===== config.mk =====
export PLATFORM = ihp-sg13g2
export DESIGN_NAME = mm_result_collector
export DESIGN_NICKNAME = d
export VERILOG_FILES = /design/src/rtl/mm_result_collector.sv
export SDC_FILE = /design/constraint.sdc
export NUM_CORES = 2
export LEC_CHECK = 0
export BUFFER_PORTS_ARGS = -buffer_cell sg13g2_buf_2
export CAP_MARGIN = 20
export CORE_UTILIZATION = 60
export CTS_CLUSTER_SIZE = 6
export DETAILED_ROUTE_END_ITERATION = 10
export GPL_TIMING_DRIVEN = 0
export PLACE_DENSITY = 0.8
export SKIP_LAST_GASP = 1
export SYNTH_ARGS = -nofsm -noshare
export SYNTH_HDL_FRONTEND = slang
export SYNTH_SLANG_ARGS = --single-unit

===== constraint.sdc =====
create_clock -name CLK -period 39.4 [get_ports CLK]
set_input_delay 1.97 -clock CLK [delete_from_list [all_inputs] [get_ports CLK]]
set_output_delay 1.97 -clock CLK [all_outputs]
set_load 0.02 [all_outputs]

===== src/rtl/mm_result_collector.sv =====
// Collects the word-serial Montgomery S output and streams the K-bit result on valid/ready.
// Define MM_FINAL_SUB_EN to add the final conditional subtraction (S >= M ? S-M : S).
module mm_result_collector #(
  parameter int K          = 1024,
  parameter int W          = 16,
  parameter int SAMPLE_GAP = W/2-1,
  parameter int START_LAT  = 527
) (
  input  logic         CLK,
  input  logic         RST,
  input  logic         START,
  input  logic [W-1:0] M_IN,
  input  logic         M_VALID,
  input  logic [W-1:0] S_IN,
  output logic [W-1:0] OUT_DATA,
  output logic         OUT_VALID,
  input  logic         OUT_READY,
  output logic         OUT_LAST,
  output logic         BUSY,
  output logic         DONE
);
  localparam int NW = K/W+1;
  localparam int IW = $clog2(NW+1);
  localparam int GW = (SAMPLE_GAP > 1) ? $clog2(SAMPLE_GAP) : 1;
  localparam int LW = (START_LAT > 1) ? $clog2(START_LAT) : 1;

  localparam logic [IW-1:0] LAST_W   = IW'(NW-1);
  localparam logic [LW-1:0] LAT_INIT = LW'(START_LAT-1);
  localparam logic [GW-1:0] GAP_END  = GW'(SAMPLE_GAP-1);
`ifdef MM_FINAL_SUB_EN
  localparam logic [IW-1:0] LAST_OUT = IW'(NW-2);
  localparam logic [IW-1:0] NW_I     = IW'(NW);
  typedef enum logic [2:0] {IDLE, WAIT_LAT, CAPTURE, SUB, OUT} state_t;
`else
  localparam logic [IW-1:0] LAST_OUT = IW'(NW-1);
  typedef enum logic [2:0] {IDLE, WAIT_LAT, CAPTURE, OUT} state_t;
`endif

  state_t        state_reg;
  logic [LW-1:0] lat_cnt_reg;
  logic [GW-1:0] gap_cnt_reg;
  logic [IW-1:0] s_idx_reg;
  logic [IW-1:0] out_idx_reg;
  logic [W-1:0]  out_data_reg;
  logic          out_valid_reg;
  logic          out_last_reg;
  logic          busy_reg;
  logic          done_reg;

  logic [W-1:0]  s_buf [NW];
  logic          s_wr;
  logic          hs;
  logic [IW-1:0] ld_idx;
  logic [W-1:0]  ld_word;

`ifdef MM_FINAL_SUB_EN
  logic [IW-1:0] m_idx_reg;
  logic [IW-1:0] sub_idx_reg;
  logic          borrow_reg;
  logic          sel_d_reg;
  logic [W-1:0]  m_buf [NW];
  logic [W-1:0]  d_buf [NW];
  logic          m_wr;
  logic          d_wr;
  logic [W:0]    diff;

  assign m_wr = M_VALID && (m_idx_reg < NW_I) &&
                (state_reg == WAIT_LAT || state_reg == CAPTURE);
  assign d_wr = (state_reg == SUB);
  // Bit W of the widened difference is the borrow out of this word.
  assign diff = {1'b0, s_buf[sub_idx_reg]} - {1'b0, m_buf[sub_idx_reg]} - {{W{1'b0}}, borrow_reg};
`else
  logic unused_m;
  assign unused_m = ^{M_IN, M_VALID};
`endif

  always_comb begin
    s_wr = 1'b0;
    if (state_reg == WAIT_LAT && lat_cnt_reg == '0) s_wr = 1'b1;
    if (state_reg == CAPTURE && gap_cnt_reg == GAP_END) s_wr = 1'b1;
  end

  generate
    for (genvar gi = 0; gi < NW; gi++) begin : g_word
      logic [W-1:0] s_word_reg;
      always_ff @(posedge CLK or posedge RST) begin
        if (RST) s_word_reg <= '0;
        else if (s_wr && s_idx_reg == IW'(gi)) s_word_reg <= S_IN;
      end
      assign s_buf[gi] = s_word_reg;
`ifdef MM_FINAL_SUB_EN
      logic [W-1:0] m_word_reg;
      logic [W-1:0] d_word_reg;
      always_ff @(posedge CLK or posedge RST) begin
        if (RST) begin
          m_word_reg <= '0;
          d_word_reg <= '0;
        end else begin
          if (m_wr && m_idx_reg == IW'(gi)) m_word_reg <= M_IN;
          if (d_wr && sub_idx_reg == IW'(gi)) d_word_reg <= diff[W-1:0];
        end
      end
      assign m_buf[gi] = m_word_reg;
      assign d_buf[gi] = d_word_reg;
`endif
    end
  endgenerate

  // Next word to present: the following one on a handshake, else the current one.
  assign hs     = out_valid_reg && OUT_READY;
  assign ld_idx = hs ? out_idx_reg + IW'(1) : out_idx_reg;
`ifdef MM_FINAL_SUB_EN
  assign ld_word = sel_d_reg ? d_buf[ld_idx] : s_buf[ld_idx];
`else
  assign ld_word = s_buf[ld_idx];
`endif

  always_ff @(posedge CLK or posedge RST) begin
    if (RST) begin
      state_reg     <= IDLE;
      lat_cnt_reg   <= '0;
      gap_cnt_reg   <= '0;
      s_idx_reg     <= '0;
      out_idx_reg   <= '0;
      out_data_reg  <= '0;
      out_valid_reg <= 1'b0;
      out_last_reg  <= 1'b0;
      busy_reg      <= 1'b0;
      done_reg      <= 1'b0;
`ifdef MM_FINAL_SUB_EN
      m_idx_reg     <= '0;
      sub_idx_reg   <= '0;
      borrow_reg    <= 1'b0;
      sel_d_reg     <= 1'b0;
`endif
    end else begin
      done_reg <= 1'b0;
`ifdef MM_FINAL_SUB_EN
      if (m_wr) m_idx_reg <= m_idx_reg + IW'(1);
`endif
      case (state_reg)
        IDLE: begin
          if (START) begin
            state_reg   <= WAIT_LAT;
            busy_reg    <= 1'b1;
            lat_cnt_reg <= LAT_INIT;
            s_idx_reg   <= '0;
`ifdef MM_FINAL_SUB_EN
            m_idx_reg   <= '0;
`endif
          end
        end
        WAIT_LAT: begin
          if (lat_cnt_reg == '0) begin
            state_reg   <= CAPTURE;
            s_idx_reg   <= IW'(1);
            gap_cnt_reg <= '0;
          end else begin
            lat_cnt_reg <= lat_cnt_reg - LW'(1);
          end
        end
        CAPTURE: begin
          if (gap_cnt_reg == GAP_END) begin
            gap_cnt_reg <= '0;
            s_idx_reg   <= s_idx_reg + IW'(1);
            if (s_idx_reg == LAST_W) begin
`ifdef MM_FINAL_SUB_EN
              state_reg   <= SUB;
              sub_idx_reg <= '0;
              borrow_reg  <= 1'b0;
`else
              state_reg   <= OUT;
              out_idx_reg <= '0;
`endif
            end
          end else begin
            gap_cnt_reg <= gap_cnt_reg + GW'(1);
          end
        end
`ifdef MM_FINAL_SUB_EN
        SUB: begin
          borrow_reg  <= diff[W];
          sub_idx_reg <= sub_idx_reg + IW'(1);
          if (sub_idx_reg == LAST_W) begin
            sel_d_reg   <= ~diff[W];
            state_reg   <= OUT;
            out_idx_reg <= '0;
          end
        end
`endif
        OUT: begin
          if (hs) begin
            if (out_last_reg) begin
              state_reg     <= IDLE;
              busy_reg      <= 1'b0;
              done_reg      <= 1'b1;
              out_valid_reg <= 1'b0;
              out_last_reg  <= 1'b0;
              out_data_reg  <= '0;
            end else begin
              out_idx_reg  <= ld_idx;
              out_data_reg <= ld_word;
              out_last_reg <= (ld_idx == LAST_OUT);
            end
          end else if (!out_valid_reg) begin
            out_valid_reg <= 1'b1;
            out_data_reg  <= ld_word;
            out_last_reg  <= (ld_idx == LAST_OUT);
          end
        end
        default: state_reg <= IDLE;
      endcase
    end
  end

  assign OUT_DATA  = out_data_reg;
  assign OUT_VALID = out_valid_reg;
  assign OUT_LAST  = out_last_reg;
  assign BUSY      = busy_reg;
  assign DONE      = done_reg;
endmodule


===== ihp-sg13g2_excerpts/config.mk =====
# Some lines of ihp-sg13g2/config.mk
# The design's config.mk overrides what is set with ?=.
export DONT_USE_CELLS += \
sg13g2_lgcp_1 \
sg13g2_sighold \
sg13g2_slgcp_1 \
sg13g2_dfrbp_2
export CORE_MARGIN ?= 17.5
export PLACE_DENSITY ?= 0.65
export MIN_ROUTING_LAYER    ?= Metal2
export MAX_ROUTING_LAYER    ?= Metal5

===== ihp-sg13g2_excerpts/tech.lef =====
# Some lines of ihp-sg13g2/lef/sg13g2_tech.lef
LAYER Metal2
  TYPE ROUTING ;
  DIRECTION VERTICAL ;
  PITCH 0.48 ;
  WIDTH 0.20 ;
END Metal2
LAYER Metal3
  TYPE ROUTING ;
  DIRECTION HORIZONTAL ;
  PITCH 0.42 ;
  WIDTH 0.20 ;
END Metal3
LAYER Metal4
  TYPE ROUTING ;
  DIRECTION VERTICAL ;
  PITCH 0.48 ;
  WIDTH 0.20 ;
END Metal4
LAYER Metal5
  TYPE ROUTING ;
  DIRECTION HORIZONTAL ;
  PITCH 0.42 ;
  WIDTH 0.20 ;
END Metal5
# Some lines of ihp-sg13g2/lef/sg13g2_stdcell.lef
SITE CoreSite
  CLASS CORE ;
  SIZE 0.48 BY 3.78 ;
END CoreSite

===== ihp-sg13g2_excerpts/setRC.tcl =====
# Some lines of ihp-sg13g2/setRC.tcl
# Resistance in kohm and capacitance in pF, per um of wire. Final timing uses extracted values instead.
set_layer_rc -layer Metal2 -resistance 2.53519E-03 -capacitance 1.69121E-04
set_layer_rc -layer Metal3 -resistance 1.54329E-03 -capacitance 1.82832E-04
set_layer_rc -layer Metal4 -resistance 6.31424E-04 -capacitance 1.66454E-04
set_layer_rc -layer Metal5 -resistance 6.84051E-04 -capacitance 8.57431E-05
set_wire_rc -signal -resistance 2.07259E-03 -capacitance 1.73072E-04
set_wire_rc -clock -resistance 2.48603E-03 -capacitance 1.44812E-04

===== ihp-sg13g2_excerpts/cells.lib =====
/* Excerpt of the cell library that the flow read, with its values unchanged. Cells: for some kinds
   of gate, the type with the most instances after synthesis. It also covers part of the worst setup
   path after layout. Delay tables are given for some arcs of that path. Everything else is left
   out. */
/* ihp-sg13g2/lib/sg13g2_stdcell_typ_1p20V_25C.lib */
library (sg13g2_stdcell_typ_1p20V_25C) {
  delay_model : table_lookup;
  capacitive_load_unit (1,pf);
  leakage_power_unit : "1pW";
  time_unit : "1ns";
  voltage_unit : "1V";
  nom_temperature : 25;
  nom_voltage : 1.2;
  operating_conditions (sg13g2_stdcell_typ_1p20V_25C) {
    process : 1;
    temperature : 25;
    voltage : 1.2;
  }
  lu_table_template (TIMING_DELAY_7x7ds1) {
    variable_1 : input_net_transition;
    variable_2 : total_output_net_capacitance;
  }
  cell (sg13g2_buf_4) {
    area : 14.5152;
    pin (X) {
      direction : "output";
      function : "A";
      max_capacitance : 1.2;
      timing () {
        related_pin : "A";
        timing_sense : positive_unate;
        timing_type : combinational;
        cell_rise (TIMING_DELAY_7x7ds1) {
          index_1 ("0.0186, 0.0966, 0.174, 0.3294, 0.6408, 1.263, 2.5074");
          index_2 ("0.001, 0.0936, 0.156, 0.2592, 0.432, 0.72, 1.2");
          values ( \
            "0.0708627, 0.146472, 0.190494, 0.262318, 0.382614, 0.582578, 0.915767", \
            "0.112562, 0.189354, 0.233147, 0.305124, 0.425221, 0.625319, 0.958699", \
            "0.142069, 0.221334, 0.264958, 0.336668, 0.456993, 0.657009, 0.989728", \
            "0.186016, 0.270647, 0.313167, 0.384914, 0.504516, 0.704125, 1.03711", \
            "0.250398, 0.343617, 0.387176, 0.458528, 0.576566, 0.774763, 1.10751", \
            "0.343592, 0.452729, 0.497676, 0.567669, 0.685707, 0.882699, 1.21466", \
            "0.476174, 0.609273, 0.659483, 0.731131, 0.84833, 1.04444, 1.3752" \
          );
        }
      }
    }
    pin (A) {
      direction : "input";
      capacitance : 0.00370215;
      rise_capacitance : 0.0038592;
      fall_capacitance : 0.00354511;
    }
  }
  cell (sg13g2_dfrbpq_1) {
    area : 48.9888;
    cell_leakage_power : 510.516;
    pin (Q) {
      direction : "output";
      function : "IQ";
      max_capacitance : 0.3;
    }
    pin (CLK) {
      direction : "input";
      capacitance : 0.00276968;
      rise_capacitance : 0.00296935;
      fall_capacitance : 0.00253673;
    }
    pin (D) {
      direction : "input";
      capacitance : 0.00141962;
      rise_capacitance : 0.00140953;
      fall_capacitance : 0.00142972;
    }
    pin (RESET_B) {
      direction : "input";
      capacitance : 0.00508666;
      rise_capacitance : 0.00509659;
      fall_capacitance : 0.00507838;
    }
    ff (IQ,IQN) {
      clear : "RESET_B'";
      clocked_on : "CLK";
      next_state : "D";
    }
  }
  cell (sg13g2_mux2_1) {
    area : 18.144;
    cell_leakage_power : 246.339;
    pin (X) {
      direction : "output";
      function : "(!S*A0)+(S*A1)";
      max_capacitance : 0.3;
    }
    pin (A0) {
      direction : "input";
      capacitance : 0.00278055;
      rise_capacitance : 0.00282301;
      fall_capacitance : 0.00273808;
    }
    pin (A1) {
      direction : "input";
      capacitance : 0.00288461;
      rise_capacitance : 0.0029269;
      fall_capacitance : 0.00284232;
    }
    pin (S) {
      direction : "input";
      capacitance : 0.00505031;
      rise_capacitance : 0.00509659;
      fall_capacitance : 0.00500403;
    }
  }
  cell (sg13g2_nand2_1) {
    area : 7.2576;
    cell_leakage_power : 81.2456;
    pin (Y) {
      direction : "output";
      function : "!(A*B)";
      max_capacitance : 0.3;
    }
    pin (A) {
      direction : "input";
      capacitance : 0.00288593;
      rise_capacitance : 0.00292764;
      fall_capacitance : 0.00284422;
    }
    pin (B) {
      direction : "input";
      capacitance : 0.00297812;
      rise_capacitance : 0.00309603;
      fall_capacitance : 0.0028602;
    }
  }
  cell (sg13g2_nand4_1) {
    area : 10.8864;
    pin (Y) {
      direction : "output";
      function : "!(A*B*C*D)";
      max_capacitance : 0.3;
      timing () {
        related_pin : "C";
        timing_sense : negative_unate;
        timing_type : combinational;
        cell_rise (TIMING_DELAY_7x7ds1) {
          index_1 ("0.0186, 0.0966, 0.174, 0.3294, 0.6408, 1.263, 2.5074");
          index_2 ("0.001, 0.0234, 0.039, 0.0648, 0.108, 0.18, 0.3");
          values ( \
            "0.0334166, 0.0978735, 0.141451, 0.213195, 0.33303, 0.532658, 0.864787", \
            "0.06469, 0.141592, 0.186053, 0.257934, 0.377684, 0.577769, 0.909488", \
            "0.0828102, 0.177369, 0.226036, 0.300052, 0.420269, 0.619504, 0.951674", \
            "0.107008, 0.234149, 0.294039, 0.379005, 0.506083, 0.707777, 1.04007", \
            "0.137936, 0.317324, 0.397594, 0.507443, 0.659153, 0.87899, 1.21906", \
            "0.172154, 0.42507, 0.538469, 0.687246, 0.890213, 1.16166, 1.54586", \
            "0.203411, 0.556403, 0.721072, 0.936954, 1.21613, 1.58419, 2.07381" \
          );
        }
      }
    }
    pin (A) {
      direction : "input";
      capacitance : 0.00287103;
      rise_capacitance : 0.00290247;
      fall_capacitance : 0.00283958;
    }
    pin (B) {
      direction : "input";
      capacitance : 0.00301034;
      rise_capacitance : 0.00310698;
      fall_capacitance : 0.00291369;
    }
    pin (C) {
      direction : "input";
      capacitance : 0.00302907;
      rise_capacitance : 0.00313842;
      fall_capacitance : 0.00291972;
    }
    pin (D) {
      direction : "input";
      capacitance : 0.00299934;
      rise_capacitance : 0.00312127;
      fall_capacitance : 0.00287742;
    }
  }
  cell (sg13g2_o21ai_1) {
    area : 9.072;
    cell_leakage_power : 126.64;
    pin (Y) {
      direction : "output";
      function : "!((A1+A2)*B1)";
      max_capacitance : 0.3;
    }
    pin (A1) {
      direction : "input";
      capacitance : 0.00337155;
      rise_capacitance : 0.00346418;
      fall_capacitance : 0.00327892;
    }
    pin (A2) {
      direction : "input";
      capacitance : 0.0033406;
      rise_capacitance : 0.00352754;
      fall_capacitance : 0.00315366;
    }
    pin (B1) {
      direction : "input";
      capacitance : 0.00320963;
      rise_capacitance : 0.00329962;
      fall_capacitance : 0.00311964;
    }
  }
}

# Word-level counts from Yosys, hierarchy flattened
# Index checks and enable logic that the tools add are counted.
dict set report totals {
  ff_bits 1090
  out_inout_bits 20
}
dict set report classes {
  n_addsub 4
  n_lt_le_gt_ge 1
  reduce_logical 84
  n_mux 42
  n_eq_ne 79
  n_bitwise 1
}
# operator count
set op_table {}
lappend op_table {{equality test 7 x 6 -> 1 bit, second input constant} 32}
lappend op_table {{binary-select mux 16 bit (select 7 bit)} 1}
lappend op_table {{equality test 7 x 5 -> 1 bit, second input constant} 16}
lappend op_table {{2-to-1 mux 16 bit} 5}
lappend op_table {{logical AND 1 bit} 68}
lappend op_table {{equality test 7 x 4 -> 1 bit, second input constant} 8}
lappend op_table {{2-to-1 mux 7 bit} 8}
lappend op_table {{equality test 7 x 3 -> 1 bit, second input constant} 4}
lappend op_table {{2-to-1 mux 3 bit} 8}
lappend op_table {{one-hot mux 7 bit (3 select lines)} 1}
lappend op_table {{2-to-1 mux 10 bit} 2}
lappend op_table {{one-hot mux 10 bit (2 select lines)} 1}
lappend op_table {{adder 7 x 1 -> 7 bit, second input constant} 2}
lappend op_table {{equality test 7 x 2 -> 1 bit, second input constant} 2}
lappend op_table {{equality test 7 bit, second input constant} 2}
lappend op_table {{one-hot mux 7 bit (2 select lines)} 1}
lappend op_table {{2-to-1 mux 1 bit} 12}
lappend op_table {{inequality test 2 bit, second input constant} 6}
lappend op_table {{one-hot mux 3 bit (4 select lines)} 1}
lappend op_table {{zero test 10 bit} 1}
lappend op_table {{subtractor 10 x 1 -> 10 bit, second input constant} 1}
lappend op_table {{>= comparator 8 bit, second input constant} 1}
lappend op_table {{inequality test 2 x 1 -> 1 bit, second input constant} 4}
lappend op_table {{inverter 7 -> 8 bit} 1}
lappend op_table {{16 further kinds} 23}

# Longest topological paths before layout
dict set report depth {
  word_depth 8
  mapped_depth 15
  depth_no_buf 8
}

# Worst setup path after synthesis
# No wires, ideal clock.
dict set report synth_path {
  path_kind {input port to flip-flop}
  from {input port OUT_READY}
  to {register out_data_reg[0], in the netlist OUT_DATA[0]}
  setup_time_ns 0.125
  t_arrival_ns 3.410
  path_stages 12
  path_slack_ns 35.865
  path_cell_list {buf_2 -> and4_1 -> buf_8 -> xnor2_1 -> buf_4 -> buf_4 -> buf_4 -> mux4_1 -> nor2_1 -> nand2_1 -> a221oi_1 -> o21ai_1}
}
dict set report synth_via {
  elab_chain_len 8
}
# item line_no
set synth_lines {}
lappend synth_lines {{start: declaration} 17} ;# input logic OUT_READY,
lappend synth_lines {{logical AND 1 bit *} 110} ;# assign hs = out_valid_reg && OUT_READY;
lappend synth_lines {{2-to-1 mux 7 bit} 111} ;# assign ld_idx = hs ? out_idx_reg + IW'(1) : out_idx_reg;
lappend synth_lines {{inverter 7 -> 8 bit (implied by the code)} 115} ;# assign ld_word = s_buf[ld_idx];
lappend synth_lines {{binary-select mux 16 bit (select 7 bit)} 115}
lappend synth_lines {{2-to-1 mux 16 bit (implied by the code) (2 in a row)} 115}
lappend synth_lines {{2-to-1 mux 16 bit, on equally long branches} {205, 193}}
lappend synth_lines {{2-to-1 mux 16 bit} 192} ;# if (hs) begin
lappend synth_lines {{end signal: assignment} 202} ;# out_data_reg <= ld_word;
lappend synth_lines {{end signal: assignment} 207} ;# out_data_reg <= ld_word;
lappend synth_lines {{end: declaration} 44} ;# logic [W-1:0] out_data_reg;
# Every way passes the cells marked *; elsewhere a longest branch is shown, timed or not. The select of a mux whose other input is x is not followed.
# A chain may end at the register's enable or synchronous reset.

# Worst setup path after layout
dict set report layout_path {
  from {input port OUT_READY}
  to {register out_data_reg[7], in the netlist OUT_DATA[7]}
}
# Same word-level chain as after synthesis.

# Cells and area after synthesis, for the excerpt's cell types
# cell_type count total_area_um2
set synth_cell_usage {}
lappend synth_cell_usage {mux2_1 1129 20484.6}
lappend synth_cell_usage {dfrbpq_1 1089 53348.8}
lappend synth_cell_usage {nand2_1 310 2249.9}
lappend synth_cell_usage {o21ai_1 294 2667.2}
lappend synth_cell_usage {buf_4 97 1408.0}
lappend synth_cell_usage {nand4_1 50 544.3}
lappend synth_cell_usage {{other types (31)} 1512 17322.7}
lappend synth_cell_usage {{all cells} 4481 98025.4}

# Worst setup path after layout, arc by arc
# Loads are pin plus wire capacitance. Wire resistance can move a delay away from a plain table lookup.
dict set report layout_path_start {
  path_kind {input port to flip-flop}
  port_arrival_ns 1.9700
}
# cell_type arc edge_in_out wire_delay_in_ns in_slew_ns fanout load_pF cell_delay_ns t_out_ns
set layout_path_arcs {}
lappend layout_path_arcs {buf_2 {A -> X} {fall -> fall} 0.0002 0.0005 8 0.0491 0.1156 2.0859}
lappend layout_path_arcs {nand3_1 {B -> Y} {fall -> rise} 0.0010 0.0838 1 0.0065 0.0715 2.1583}
lappend layout_path_arcs {buf_2 {A -> X} {rise -> rise} 0.0001 0.0734 2 0.0523 0.1594 2.3178}
lappend layout_path_arcs {buf_1 {A -> X} {rise -> rise} 0.0006 0.1134 8 0.1200 0.4198 2.7382}
lappend layout_path_arcs {xnor2_1 {B -> Y} {rise -> rise} 0.0052 0.4899 1 0.0035 0.1820 2.9254}
lappend layout_path_arcs {buf_2 {A -> X} {rise -> rise} 0.0000 0.1296 5 0.1052 0.2556 3.1810}
lappend layout_path_arcs {buf_4 {A -> X} {rise -> rise} 0.0008 0.2194 3 0.0581 0.2034 3.3853}
lappend layout_path_arcs {buf_1 {A -> X} {rise -> rise} 0.0002 0.0780 8 0.1425 0.4696 3.8551}
lappend layout_path_arcs {buf_2 {A -> X} {rise -> rise} 0.0054 0.5800 3 0.0394 0.2622 4.1226}
lappend layout_path_arcs {buf_1 {A -> X} {rise -> rise} 0.0011 0.1018 8 0.1351 0.4548 4.5785}
lappend layout_path_arcs {buf_2 {A -> X} {rise -> rise} 0.0131 0.5488 3 0.0743 0.3057 4.8974}
lappend layout_path_arcs {buf_1 {A -> X} {rise -> rise} 0.0020 0.1602 8 0.1363 0.4786 5.3780}
lappend layout_path_arcs {o21ai_1 {B1 -> Y} {rise -> fall} 0.0014 0.5550 1 0.0070 0.1477 5.5271}
lappend layout_path_arcs {nand3_1 {B -> Y} {fall -> rise} 0.0001 0.1256 1 0.0055 0.0800 5.6072}
lappend layout_path_arcs {nand4_1 {C -> Y} {rise -> fall} 0.0000 0.0935 1 0.0440 0.4474 6.0547}
lappend layout_path_arcs {nand4_1 {C -> Y} {fall -> rise} 0.0021 0.5566 1 0.0101 0.1970 6.2538}
dict set report layout_capture {
  t_arrival_ns 6.2539
  required_time_ns 39.6639
  path_slack_ns 33.4099
}

==> run summary <==
Total Wirelength: 325 mm
Hold Violations, Final: 0
largest net degree at the start of global routing: 17
DR vias/cell: 8.53
Yosys reg bits: 1089
CTS tree: built
post-cts resize count: 0
Metal3 WL: 139 mm
Synth warnings: 1
WL/cell: 61.2 µm
clock sinks: 1089
cts bufs inserted: 231
die area: 193000 µm²
io pins: 57
routed via count: 45300
Core Area: 162000 µm²
Critical Setup Path Class: input pin to register
Critical Path RT: 39660 ps
Final Setup Violations: 0
Synth Flop Type: dfrbpq_1
final core utilization: 70.1%
Nets: 5338
critical path's largest stage delay: 480 ps
vias in the first global route: 43100
Die W: 439 µm
leakage: 4060 nW
CTS Root Cell: buf_16
initial antenna violation count: 2
Setup Fix Bufs, Post-CTS: 0
Detail Route Antenna Nets: 0
TAP cells: 0
post-synthesis sequential area ratio: 54.4%
Worst-Skew Late Latency: 430 ps
crit path cell chain: buf_2 -> nand3_1 -> buf_2 -> buf_1 -> xnor2_1 -> buf_2 -> buf_4 -> buf_1 -> buf_2 -> buf_1 -> buf_2 -> buf_1 -> o21ai_1 -> nand3_1 -> nand4_1 -> nand4_1
max reg flops: 1040
max-slew violations: 0
first-pass GRT wire length: 434 mm
commonest non-fill, non-tap cell in the layout: mux2_1
port bufs: 21
DP HPWL: 249 mm
post-synthesis cell area: 98000 µm²
DRT Pass-1 Iters: 5
Hold WC Path Type: register to register
fmax: 167 MHz
pwr dens: 35.5 nW/µm²
commonest cells after routing, fill and taps aside: 1129 x mux2_1, 1089 x dfrbpq_1, 825 x buf_1
CP max stage cell: buf_1
Metal2 WL: 120 mm
DIE HEIGHT: 439 µm
Area Overhead vs Synth: 15.6%
Syn Area/Cell: 21.9 µm²
max-cap violation count: 0
most used cell, CP: buf_2
Tmin final: 5990 ps
GRT Util Overall: 21.1%
fraction of layout cells with a size suffix above 1: 10.3%
RSZ-0062 raised after global routing: false
Worst VDD drop: 0.000692 V
Critical Path Fanout Max: 8
status: finished, violations left
Synth cell types: 37
initial drt markers: 5696
CTS max path bufs: 4
Row Count: 106
Rel. slew slack: 66.3%
Post-CTS Hold Buffers: 0
Setup Skew: 17.2 ps
initial core utilization: 60.6%
routability congestion estimate: 0.599
Syn Nets: 4518
DR WL Metal4: 54.7 mm
Post-Synthesis Cells: 4481
CP arrival: 6250 ps
Overflow after GRT: 0
max-fanout violation count: 1
failing checks: fanout limit
Worst Tran Pin Value: 844 ps
Post-route DRC: 0
critical path capture point type: register
final worst-path cycle share: 15.2%
H-tree level count: 5
CP Launch Type: input pin
CTS clk-pin slew, worst paths: 20 ps
setup TNS: 0 ps
## logic make-up (layout without fill, tap and decap cells)
group                  Yosys count  in the layout  share of synthesized area [%]
multiplexers                  1239           1239                           25.2
AND/OR/NAND/NOR               1019           1019                           8.84
buffers and inverters          566           1395                           5.73
flip-flops                    1089           1089                           54.4
other                            0              4                              0
AO/OA/AOI/OAI                  558            558                           5.68
XOR/XNOR                        10             10                          0.148
## path summary, 6_finish.rpt
| path | from | to | slack (ps) | cells past startpoint |
|---|---|---|---|---|
| hold reg to reg | lat_cnt_reg[5]$_DFFE_PP0P_ | lat_cnt_reg[5]$_DFFE_PP0P_ | 290 | 1 |
| max in group asynchronous | RST | g_word[64].s_word_reg[14]$_DFFE_PP0P_ | 35580 | 10 |
| setup / recovery | OUT_READY | OUT_DATA[7]$_DFFE_PP0P_ | 33410 | 16 |
| min in group asynchronous | RST | g_word[9].s_word_reg[5]$_DFFE_PP0P_ | 2400 | 5 |
| hold / removal | lat_cnt_reg[5]$_DFFE_PP0P_ | lat_cnt_reg[5]$_DFFE_PP0P_ | 290 | 1 |
| setup reg to reg | OUT_VALID$_DFFE_PP0P_ | OUT_DATA[7]$_DFFE_PP0P_ | 34580 | 17 |
## cell usage after synthesis (9+ instances only)
library cell,number,share of area [%]
a21o_1,15,0.19
a21oi_1,113,1.0
a221oi_1,57,0.84
a22oi_1,79,0.87
and2_1,35,0.32
buf_1,259,1.9
buf_2,136,1.3
buf_4,97,1.4
buf_8,36,0.87
dfrbpq_1,1089,54
inv_1,35,0.19
mux2_1,1129,21
mux4_1,110,4.3
nand2_1,310,2.3
nand2b_1,129,1.2
nand3_1,188,1.7
nand3b_1,9,0.12
nand4_1,50,0.56
nor2_1,136,1.0
nor2b_1,21,0.19
nor3_1,75,0.69
nor4_1,21,0.23
o21ai_1,294,2.7
or2_1,27,0.25
xnor2_1,9,0.13
## area by class of cell
class	instances	area [µm²]
Buffer	529	5420
Antenna cell	4	21.8
Fill cell	6348	48400
Sequential cell	1089	53300
Clock buffer	242	11000
Inverter	37	205
Timing Repair Buffer	587	4300
Multi-Input combinational cell	2826	39100
## critical path, delay by kind of cell
family	cells	cell delay [ps]
buffers and inverters	10	3130
xor gates and xnor gates	1	180
AOI/OAI and AO/OA	1	150
and+or+nand+nor	4	800
## report_power, final
group	total [mW]	switching (mW)	internal, mW
sequential	1.54	0.0174	1.53
combinational	1.18	0.803	0.381
clock	1.29	0.398	0.889
total	4.02	1.22	2.80
## through the flow
step | area [µm²] | cells | setup WS, ps | total power [mW] | hold WS (ps)
after floorplan | 98000 | 4481 | 19000 | 2.22 | 261
after global placement | 98200 | 4502 | 12250 | 2.65 | 273
after detailed placement | 102000 | 5068 | 33380 | 2.65 | 282
after CTS | 113000 | 5310 | 33910 | 3.92 | 290
after global routing | 113000 | 5310 | 33720 | 4.03 | 309
final | 113000 | 5314 | 33410 | 4.02 | 290
## metal layers
metal   share of wire [%]  global-route usage, %  vias up
Metal4                 17                   8.12      672
Metal5                3.8                   2.02        -
Metal1                  -                      -    18600
Metal3                 43                   33.2     4257
Metal2                 37                   42.4    21800
Note: power is estimated with default switching activity, not from simulation.
